**config.mk**
```make
export PLATFORM = asap7
export DESIGN_NAME = clip_sequencer
export DESIGN_NICKNAME = d
export VERILOG_FILES = /design/src/rtl/clip_sequencer.sv
export SDC_FILE = /design/constraint.sdc
export NUM_CORES = 1
export LEC_CHECK = 0
export BUFFER_PORTS_ARGS = -buffer_cell BUFx2_ASAP7_75t_R
export CAP_MARGIN = 5
export CORE_ASPECT_RATIO = 1.5
export CORE_UTILIZATION = 60
export CORNER = BC
export CTS_BUF_LIST = BUFx4_ASAP7_75t_R
export DETAILED_ROUTE_END_ITERATION = 12
export GPL_TIMING_DRIVEN = 0
export PLACE_DENSITY = 0.78
export SYNTH_ARGS = -nofsm -noshare
export SYNTH_HDL_FRONTEND = slang
export SYNTH_SLANG_ARGS = --single-unit
```
**constraint.sdc**
```tcl
# times in ps, capacitances in fF
create_clock -name clk -period 350 [get_ports clk]
set_input_delay 87.5 -clock clk [delete_from_list [all_inputs] [get_ports clk]]
set_output_delay 87.5 -clock clk [all_outputs]
set_load 0.5 [all_outputs]
```
**src/rtl/clip_sequencer.sv**
```systemverilog
// Record/playback sequencer for the clip recorder: per-clip lengths, one clip active at a time.
// Optional LOOP_PLAYBACK_EN: playback wraps to the start of the clip instead of ending.
module clip_sequencer #(
    parameter int ADDR_W = 14,
    parameter int CLIP_W = 1
) (
    input  logic                     clk,
    input  logic                     reset,
    input  logic                     play_pulse,
    input  logic                     record_pulse,
    input  logic                     clip_play_pulse,
    input  logic                     clip_rec_pulse,
    input  logic                     clear_pulse,
    input  logic                     sample_tick,
    output logic [CLIP_W+ADDR_W-1:0] mem_addr,
    output logic                     mem_we,
    output logic                     mem_re,
    output logic [CLIP_W-1:0]        play_clip,
    output logic [CLIP_W-1:0]        rec_clip,
    output logic [1:0]               state,
    output logic                     done
);

    localparam int NUM_CLIPS = 1 << CLIP_W;

    localparam logic [1:0] ST_IDLE   = 2'b00;
    localparam logic [1:0] ST_RECORD = 2'b01;
    localparam logic [1:0] ST_PLAY   = 2'b10;

    localparam logic [ADDR_W-1:0] OFFSET_LAST = '1;
    localparam logic [ADDR_W:0]   LEN_ONE     = {{ADDR_W{1'b0}}, 1'b1};

    logic [1:0]               state_q, state_d;
    logic [ADDR_W-1:0]        offset_q, offset_d;
    logic [ADDR_W:0]          length_q [NUM_CLIPS];
    logic [CLIP_W-1:0]        play_clip_q, play_clip_d;
    logic [CLIP_W-1:0]        rec_clip_q, rec_clip_d;
    logic [CLIP_W+ADDR_W-1:0] mem_addr_q, mem_addr_d;
    logic                     mem_we_q, mem_we_d;
    logic                     mem_re_q, mem_re_d;
    logic                     done_q, done_d;

    logic                     len_we;
    logic                     len_clear;
    logic [ADDR_W:0]          len_wdata;
    logic [ADDR_W:0]          play_len;
    logic [ADDR_W:0]          play_last_off;
    logic                     play_last;

    assign play_len      = length_q[play_clip_q];
    assign play_last_off = play_len - LEN_ONE;
    assign play_last     = ({1'b0, offset_q} == play_last_off);

    // A tick coincident with the stop pulse is still written, so it is counted.
    assign len_wdata = {1'b0, offset_q} + {{ADDR_W{1'b0}}, sample_tick};

    always_comb begin
        state_d     = state_q;
        offset_d    = offset_q;
        play_clip_d = play_clip_q;
        rec_clip_d  = rec_clip_q;
        mem_addr_d  = mem_addr_q;
        mem_we_d    = 1'b0;
        mem_re_d    = 1'b0;
        done_d      = 1'b0;
        len_we      = 1'b0;
        len_clear   = 1'b0;

        if (clear_pulse) begin
            state_d   = ST_IDLE;
            offset_d  = '0;
            len_clear = 1'b1;
        end else begin
            case (state_q)
                ST_IDLE: begin
                    if (record_pulse) begin
                        state_d  = ST_RECORD;
                        offset_d = '0;
                    end else if (play_pulse && (play_len != '0)) begin
                        state_d  = ST_PLAY;
                        offset_d = '0;
                    end
                    if (clip_play_pulse) begin
                        play_clip_d = play_clip_q + 1'b1;
                    end
                    if (clip_rec_pulse) begin
                        rec_clip_d = rec_clip_q + 1'b1;
                    end
                end

                ST_RECORD: begin
                    if (sample_tick) begin
                        mem_we_d   = 1'b1;
                        mem_addr_d = {rec_clip_q, offset_q};
                        offset_d   = offset_q + 1'b1;
                    end
                    // Writing the last offset fills the clip and ends the take.
                    if (record_pulse || (sample_tick && (offset_q == OFFSET_LAST))) begin
                        len_we  = 1'b1;
                        state_d = ST_IDLE;
                        done_d  = 1'b1;
                    end
                end

                ST_PLAY: begin
                    if (sample_tick) begin
                        mem_re_d   = 1'b1;
                        mem_addr_d = {play_clip_q, offset_q};
                        if (play_last) begin
                            offset_d = '0;
`ifdef LOOP_PLAYBACK_EN
`else
                            state_d  = ST_IDLE;
                            done_d   = 1'b1;
`endif
                        end else begin
                            offset_d = offset_q + 1'b1;
                        end
                    end
                    if (play_pulse) begin
                        state_d = ST_IDLE;
                        done_d  = 1'b1;
                    end
                end

                default: begin
                    state_d = ST_IDLE;
                end
            endcase
        end
    end

    always_ff @(posedge clk) begin
        if (reset) begin
            state_q     <= ST_IDLE;
            offset_q    <= '0;
            play_clip_q <= '0;
            rec_clip_q  <= '0;
            mem_addr_q  <= '0;
            mem_we_q    <= 1'b0;
            mem_re_q    <= 1'b0;
            done_q      <= 1'b0;
        end else begin
            state_q     <= state_d;
            offset_q    <= offset_d;
            play_clip_q <= play_clip_d;
            rec_clip_q  <= rec_clip_d;
            mem_addr_q  <= mem_addr_d;
            mem_we_q    <= mem_we_d;
            mem_re_q    <= mem_re_d;
            done_q      <= done_d;
        end
    end

    always_ff @(posedge clk) begin
        for (int i = 0; i < NUM_CLIPS; i++) begin
            if (reset || len_clear) begin
                length_q[i] <= '0;
            end else if (len_we && (rec_clip_q == CLIP_W'(i))) begin
                length_q[i] <= len_wdata;
            end
        end
    end

    assign mem_addr  = mem_addr_q;
    assign mem_we    = mem_we_q;
    assign mem_re    = mem_re_q;
    assign play_clip = play_clip_q;
    assign rec_clip  = rec_clip_q;
    assign state     = state_q;
    assign done      = done_q;

endmodule

```
==> results of run 1 <==
[worst paths after layout]
check / start / endpoint / slack [ps]
max: flop / offset_q[8] / 43
min reg2reg: length_q[0][12] / length_q[0][12] / 43
max reg2reg: flop / offset_q[8] / 43
min: length_q[0][12] / length_q[0][12] / 43
[synthesized netlist by cell type (2+ instances only)]
cell	count	area, µm²
OA21x2	4	0.4082
INVx1	38	1.662
AO21x1	26	2.274
AND2x2	32	2.799
XNOR2x2	30	4.811
OA22x2	2	0.2916
AND3x1	18	1.575
BUFx4f	2	0.2333
NOR2x1	8	0.6998
NOR3x1	2	0.3208
BUFx2	27	1.968
AND5x1	2	0.2333
BUFx3	2	0.1750
OR3x1	49	4.287
OR2x2	6	0.5249
OA33x2	2	0.2916
AND3x2	2	0.2041
XOR2x2	9	1.443
NAND2x1	25	2.187
OA211x2	16	1.866
BUFx6f	2	0.2916
OR4x1	10	1.021
OAI21x1	35	4.082
AND4x1	4	0.4082
OR5x1	6	0.6998
AND2x4	8	1.166
AOI21x1	2	0.2333
DFFHQNx1	67	19.54
[per-layer routing]
| metal | part of all wire | routed length (µm) |
|---|---|---|
| M2 | 0.33 | 350 |
| M3 | 0.57 | 591 |
| M4 | 0.071 | 74 |
| M5 | 0.027 | 28 |
| M6 | 0 | 0 |
| M7 | 0 | 0 |
[where the power goes]
| group | leakage (nW) | switching (mW) | internal (mW) | total, mW |
|---|---|---|---|---|
| sequential | 11.0 | 0.00310 | 0.295 | 0.298 |
| clock | 0.968 | 0.0977 | 0.0782 | 0.176 |
| combinational | 31.3 | 0.0608 | 0.0742 | 0.135 |
| total | 43.3 | 0.162 | 0.447 | 0.609 |
[critical path, cell delays in order (launching register included)]
cell and delay (ps):
DFFHQNx1 49, INVx1 18, BUFx3 24, BUFx4f 21
AOI21x1 17, XOR2x2 29, XNOR2x2 24, OR4x1 22
OR4x1 31, OA31x2 24, BUFx6f 20, AND2x4 16
[registers in the layout, indices dropped and copies added, names as in the netlist, named ones only]
register,count
rec_clip,1
state,2
mem_addr,15
mem_we,1
mem_re,1
play_clip,1
done,1
length_q,30
offset_q,14
[area by class of cell]
type / instances / area, µm² / area share
Sequential cell: 67 / 19.54 / 0.3102
Clock inverter: 4 / 0.2333 / 0.003704
Multi-Input combinational cell: 306 / 33.14 / 0.5262
Buffer: 33 / 2.668 / 0.04236
Timing Repair Buffer: 29 / 2.114 / 0.03356
Clock buffer: 11 / 1.123 / 0.01782
Inverter: 38 / 1.662 / 0.02639
Tap cell: 86 / 2.508 / 0.03981
[cells by family after synthesis]
logic type | Yosys count | synth area share
simple gates | 173 | 0.2857
compound gates | 94 | 0.1859
buf+inv | 71 | 0.07596
flops | 67 | 0.3427
xor+xnor | 39 | 0.1097
==> flow_summary.ini, run 1 <==
[sta]
timing.hold.ws_ps = 43.35
max_freq_ghz = 3.252
min_period_ps = 307.5
finalSetupViolCount = 0
slew_headroom = 0.8448
finalHoldViolations = 0
setup_ws_ps = 42.52
tns_ps = 0
rsz0062_at_grt = false
period_share = 0.8785
tightest_slew_ps = 49.66
slew_viol_final = 0
finClkSkew_ps = 3.283

[critical_path]
path_class = reg -> reg
r2r_cells = 11
endpoint_kind = flop
required_ps = 392
worst_setup_path_start_kind = flop
critPathMaxFanout = 10
worstPathArrival_ps = 349

[place]
place_inst = 559
pre_cts_ws_ps = 31.99
dpl.hpwl_um = 835.7
placed_cell_area_um2 = 61.63
portBuffers = 29
place.gp.congestion = 0.5308

[floorplanning]
core_um2 = 91.53
floorplan.initialDensity = 0.6228
chipWidth_um = 9.958
dieArea_um2 = 138.8
ios = 30
die_h_um = 13.94
rows = 43

[pwr]
power_uw = 608.6
power_density_nw_per_um2 = 9663
p_leak_nw = 43.34
max-vdd-ir-drop_mv = 2.819

[drt]
ant_nets = 0
routed_wl_mm = 1.045
drc = 0
drtPass1Iterations = 3
drt_iter0_drc = 60
wire_per_inst_um = 1.821
via_per_inst = 6.861
vias = 3938

[cells_and_area]
syn_to_final_growth_pct = 10.49
drive_gt1_frac = 0.3914
postLayoutCellArea_um2 = 62.99
n_fill_cell = 528
n_antenna_cell = 0
layoutNonFillerInstCount = 574
fin_util = 0.6881
layout_common_cells = 67 x DFFHQNx1, 56 x BUFx2, 49 x OR3x1, 38 x INVx1, 35 x OAI21x1
layout_commonest_cell = DFFHQNx1
finalNetCount = 492

[global_route]
grt_pass1_wl_mm = 1.712
grt.busiest_layer = M3
globalRoutem4Util = 0.02214
track_usage = 0.09689
grt-ovfl-total = 0
grt_max_degree = 11
grtUsagem2 = 0.1896
grt_pass1_vias = 3781
m3_usage = 0.2214

[cts]
cts_tree = built
h-tree-depth = 3
clk_path_buf_depth = 2
hold_buffers = 0
ctsResizeCount = 0
cts_sinks = 67
cts_buffers = 9
root_buffer = BUFx4
clk_latency_ps = 46
cts_post_setup_buffers_inserted = 0
path_clk_slew_ps = 17

[yosys]
synth-main-ff-cell = DFFHQNx1
synth_seq_cells = 67
synth_seq_area_share = 0.3427
ys_async_sr_fraction = 0
yosys_warnings = 1
netlist_instances = 444
syn_area_per_cell_um2 = 0.1284
syn-num-nets = 452
ys_types = 36
netlist_area_um2 = 57.01

[job]
drv_cap = 0

[hold_path]
holdPathStages = 2
hp-class = reg -> reg

[run_status]
outcome = finished, final reports clean
Note: power is estimated with default switching activity, not from simulation.
==> run 2, diff against run 1 <==
==> constraint.sdc (replaced) <==
# times in ps, capacitances in fF
create_clock -name clk -period 350 [get_ports clk]
set_input_delay 0 -clock clk [delete_from_list [all_inputs] [get_ports clk]]
set_output_delay 0 -clock clk [all_outputs]
set_load 0.5 [all_outputs]
==> run 2 against run 1 <==
Against the previous run:
- maximum frequency fell by 0.61%
- die area did not move
- sequential share of layout area fell by 0.46 points
- largest power group unchanged
- count of clock-buffer cells in the layout did not move
- global-route usage rose by 0.18 points
- critical path depth did not move
- critical path type unchanged
- register-to-register slack got worse by 2 ps
- setup slack got worse by 1.9 ps
==> flow_summary.ini, run 2 (synthesized netlist as in run 1, its figures left out) <==
[critical_path]
critPathMaxFanout = 10
path_cells = INVx1 -> BUFx3 -> BUFx4f -> AOI21x1 -> XOR2x2 -> XNOR2x2 -> OR4x1 -> OR4x1 -> OA31x2 -> BUFx6f -> AND2x4
worst_setup_path_start_kind = flop
crit_top_cell = OR4x1
required_ps = 393
max_stage_delay_ps = 49
r2r_slack_ps = 41
endpoint_kind = flop
critPathBufInv = 4
crit_family = buffers and inverters
worstPathArrival_ps = 352
slowest_stage = DFFHQNx1
path_class = reg -> reg

[cells_and_area]
layout_commonest_cell = BUFx2
layoutNonFillerInstCount = 587
fin_util = 0.6985
n_antenna_cell = 0
layout_common_cells = 69 x BUFx2, 67 x DFFHQNx1, 49 x OR3x1, 38 x INVx1, 35 x OAI21x1
drive_gt1_frac = 0.4072
syn_to_final_growth_pct = 12.15
n_fill_cell = 516
largest_reg_flops = 30
finalNetCount = 505
largest-register = length_q

[drt]
drc = 0
vias = 3969
routed_wl_mm = 1.058
dr_wl_m3_um = 599
wire_per_inst_um = 1.802
via_per_inst = 6.761
route.layer.m2.wl_um = 353
drt_iter0_drc = 45
ant_nets = 0
routed-wl-m4_um = 75
drtPass1Iterations = 3

[global_route]
grt_pass1_wl_mm = 1.746
grt-ovfl-total = 0
grt_max_degree = 11
m3_usage = 0.2273
grt.busiest_layer = M3
grtUsagem2 = 0.1920
grt_pass1_vias = 3853
track_usage = 0.09869
globalRoutem4Util = 0.02243

[cts]
ctsResizeCount = 0
cts_post_setup_buffers_inserted = 0
hold_buffers = 13
path_clk_slew_ps = 16
clk_path_buf_depth = 2
root_buffer = BUFx4
cts_tree = built
cts_sinks = 67
clk_latency_ps = 46
cts_buffers = 9
h-tree-depth = 3

[sta]
period_share = 0.8839
slew_headroom = 0.8436
finClkSkew_ps = 3.209
max_freq_ghz = 3.232
slew_viol_final = 0
min_period_ps = 309.4
rsz0062_at_grt = false
finalHoldViolations = 0
tightest_slew_ps = 50.04
finalSetupViolCount = 0
tns_ps = 0

[pwr]
max-vdd-ir-drop_mv = 2.819
power_uw = 611.4
power_density_nw_per_um2 = 9564
p_leak_nw = 43.94

[run_status]
outcome = finished, final reports clean

[floorplanning]
rows = 43
core_um2 = 91.53
floorplan.initialDensity = 0.6228
die_h_um = 13.94
dieArea_um2 = 138.8
chipWidth_um = 9.958
ios = 30

[place]
portBuffers = 29
place.gp.congestion = 0.5308
place_inst = 559
dpl.hpwl_um = 835.7

[job]
drv_cap = 0

[hold_path]
hp-class = in -> reg
[run 2: cell types whose count changed in the layout (fill, tap and decap cells not counted)]
cell,change
BUFx2,+13
[run 2: cell type report]
| class | instances | area (µm²) | share of cell area |
|---|---|---|---|
| Multi-Input combinational cell | 306 | 33.14 | 0.5184 |
| Tap cell | 86 | 2.508 | 0.03922 |
| Timing Repair Buffer | 42 | 3.062 | 0.04789 |
| Clock buffer | 11 | 1.123 | 0.01756 |
| Clock inverter | 4 | 0.2333 | 0.003649 |
| Inverter | 38 | 1.662 | 0.02600 |
| Sequential cell | 67 | 19.54 | 0.3056 |
| Buffer | 33 | 2.668 | 0.04173 |
[run 2: layer usage]
metal,up-vias,part of all wire
M1,1620,-
M2,2133,0.33
M5,0,0.027
M3,181,0.57
M7,-,0
M6,0,0
M4,35,0.071
[run 2: metrics by stage]
step / instance area, µm² / hold WS [ps] / worst slack [ps]
floorplan: 57.01 / 6.751 / 75.82
global placement: 61.63 / 26.31 / 47.11
detailed placement: 61.63 / 26.17 / 46.14
CTS: 63.93 / 0.6662 / 43.61
global route: 63.93 / 2.228 / 32.76
finish: 63.93 / 2.825 / 40.63
[run 2: path summary, 6_finish.rpt]
check / start / endpoint / cells past startpoint
worst max-delay path: flop / offset_q[13] / 11
worst min-delay path: clear_pulse / mem_re / 4
worst max register to register: flop / offset_q[13] / 11
worst min register to register: length_q[0][12] / length_q[0][12] / 2
[run 2: power by group]
part / internal (mW) / switching [mW]
combinational: 0.0764 / 0.0614
clock: 0.0782 / 0.0976
sequential: 0.295 / 0.00309
[run 2: worst min-delay path: stages]
cell and delay [ps]:
BUFx2 14, OR2x2 20, OR3x1 18, NOR2x1 8
==> run 3, diff against run 2 <==
MAX_ROUTING_LAYER = M5   (was unset)
SETUP_SLACK_MARGIN = 20.0   (was unset)
clock period = 340 ps   (was 350 ps; I/O delays follow)
==> run 3 against run 2 <==
Against the previous run:
- total power grew 3.0%
- register-to-register slack lost 12 ps
- sequential share of layout area stayed put
- first-iteration DRC count rose by 82%
- non-clock buffer count did not move
- critical path depth did not move
- critical path type unchanged
==> flow_summary.ini, run 3 (synthesized netlist as in run 1, its figures left out) <==
[floorplanning]
core_um2 = 91.53
floorplan.initialDensity = 0.6228
dieArea_um2 = 138.8
rows = 43
ios = 30
chipWidth_um = 9.958
die_h_um = 13.94

[sta]
finalHoldViolations = 0
tightest_slew_ps = 49.82
slew_headroom = 0.8443
period_share = 0.9145
timing.hold.ws_ps = 3.069
max_freq_ghz = 3.216
slew_viol_final = 0
finalSetupViolCount = 0
tns_ps = 0
min_period_ps = 310.9
rsz0062_at_grt = false
finClkSkew_ps = 2.960

[drt]
routed_wl_mm = 1.059
ant_nets = 0
wire_per_inst_um = 1.804
routed-wl-m4_um = 67
drtPass1Iterations = 3
drt_iter0_drc = 82
vias = 3968
dr_wl_m3_um = 600
drc = 0
route.layer.m2.wl_um = 360
via_per_inst = 6.760

[critical_path]
endpoint_kind = flop
crit_top_cell = OR4x1
slowest_stage = DFFHQNx1
critPathMaxFanout = 10
critPathBufInv = 4
path_class = reg -> reg
crit_family = buffers and inverters
max_stage_delay_ps = 50
path_cells = INVx1 -> BUFx3 -> BUFx4f -> AOI21x1 -> XOR2x2 -> XNOR2x2 -> OR4x1 -> OR4x1 -> OA31x2 -> BUFx6f -> AND2x4
worstPathArrival_ps = 353
worst_setup_path_start_kind = flop
required_ps = 382

[pwr]
p_int_uw = 462.5
p_leak_nw = 43.94
switching_share = 0.2658
power_density_nw_per_um2 = 9854
power.switching_uw = 167.4
clkPwrFrac = 0.288
pwr-share-comb = 0.226
power_uw = 630.0
p_seq_frac = 0.487
max-vdd-ir-drop_mv = 2.902

[cts]
root_buffer = BUFx4
h-tree-depth = 3
cts_tree = built
clk_latency_ps = 46
ctsResizeCount = 0
path_clk_slew_ps = 16
cts_post_setup_buffers_inserted = 0
cts_buffers = 9
clk_path_buf_depth = 2
cts_sinks = 67

[global_route]
grt-ovfl-total = 0
grt_pass1_wl_mm = 1.747
track_usage = 0.1286
grt_max_degree = 11
grt_pass1_vias = 3849

[hold_path]
hp-class = in -> reg

[place]
dpl.hpwl_um = 835.7
placed_cell_area_um2 = 61.63
place.gp.congestion = 0.5643
portBuffers = 29

[cells_and_area]
drive_gt1_frac = 0.4072
layout_common_cells = 69 x BUFx2, 67 x DFFHQNx1, 49 x OR3x1, 38 x INVx1, 35 x OAI21x1
syn_to_final_growth_pct = 12.15
finalNetCount = 505
largest_reg_flops = 30
postLayoutCellArea_um2 = 63.93
largest-register = length_q
n_antenna_cell = 0
layout_commonest_cell = BUFx2
fin_util = 0.6985

[job]
drv_cap = 0

[run_status]
outcome = finished, final reports clean
[run 3: stage by stage]
stage               setup WS [ps]  std cells
floorplan                   65.82        444
global placement            37.02        559
detailed placement          36.04        559
CTS                         33.51        587
global route                22.90        587
finish                      29.09        587
[run 3: metal layers]
layer / GRT usage / vias to the layer above / part of all wire
M3: 0.2255 / 169 / 0.57
M6: - / 0 / 0
M4: 0.02273 / 33 / 0.063
M7: - / - / 0
M2: 0.1926 / 2146 / 0.34
M5: 0.03243 / 0 / 0.028
M1: - / 1620 / -
[run 3: path summary, 6_finish.rpt]
check | from | endpoint | slack (ps) | cells after the start
setup reg to reg | flop | offset_q[8] | 29 | 11
hold reg to reg | length_q[0][12] | length_q[0][12] | 44 | 2
hold / removal | clear_pulse | state[0] | 3 | 5
setup / recovery | flop | offset_q[8] | 29 | 11
[run 3: cell type report]
class | count | area (µm²)
clock buffer | 11 | 1.123
sequential | 67 | 19.54
multi-input combinational | 306 | 33.14
timing repair buffer | 42 | 3.062
clock inverter | 4 | 0.2333
buffer | 33 | 2.668
tap | 86 | 2.508
inverter | 38 | 1.662
fill | 516 | 27.60
[run 3: power groups by stage]
stage                     clock network, mW  registers [mW]  logic, mW
final                                 0.181           0.307      0.142
after global routing                  0.190           0.307      0.148
after CTS                             0.183           0.307      0.142
after detailed placement                  0           0.317      0.139
after global placement                    0           0.317      0.137
after floorplan                           0           0.316      0.121
[run 3: tightest hold or removal path, stage by stage]
cell    delay (ps)
BUFx2           14
NOR2x1          10
BUFx2           14
AND3x1          10
BUFx2           12
[run 3: timing repair]
item	in CTS	in global routing
setup endpoints to repair	0	0
endpoints found under the hold margin	18	0
hold buffers	13	0
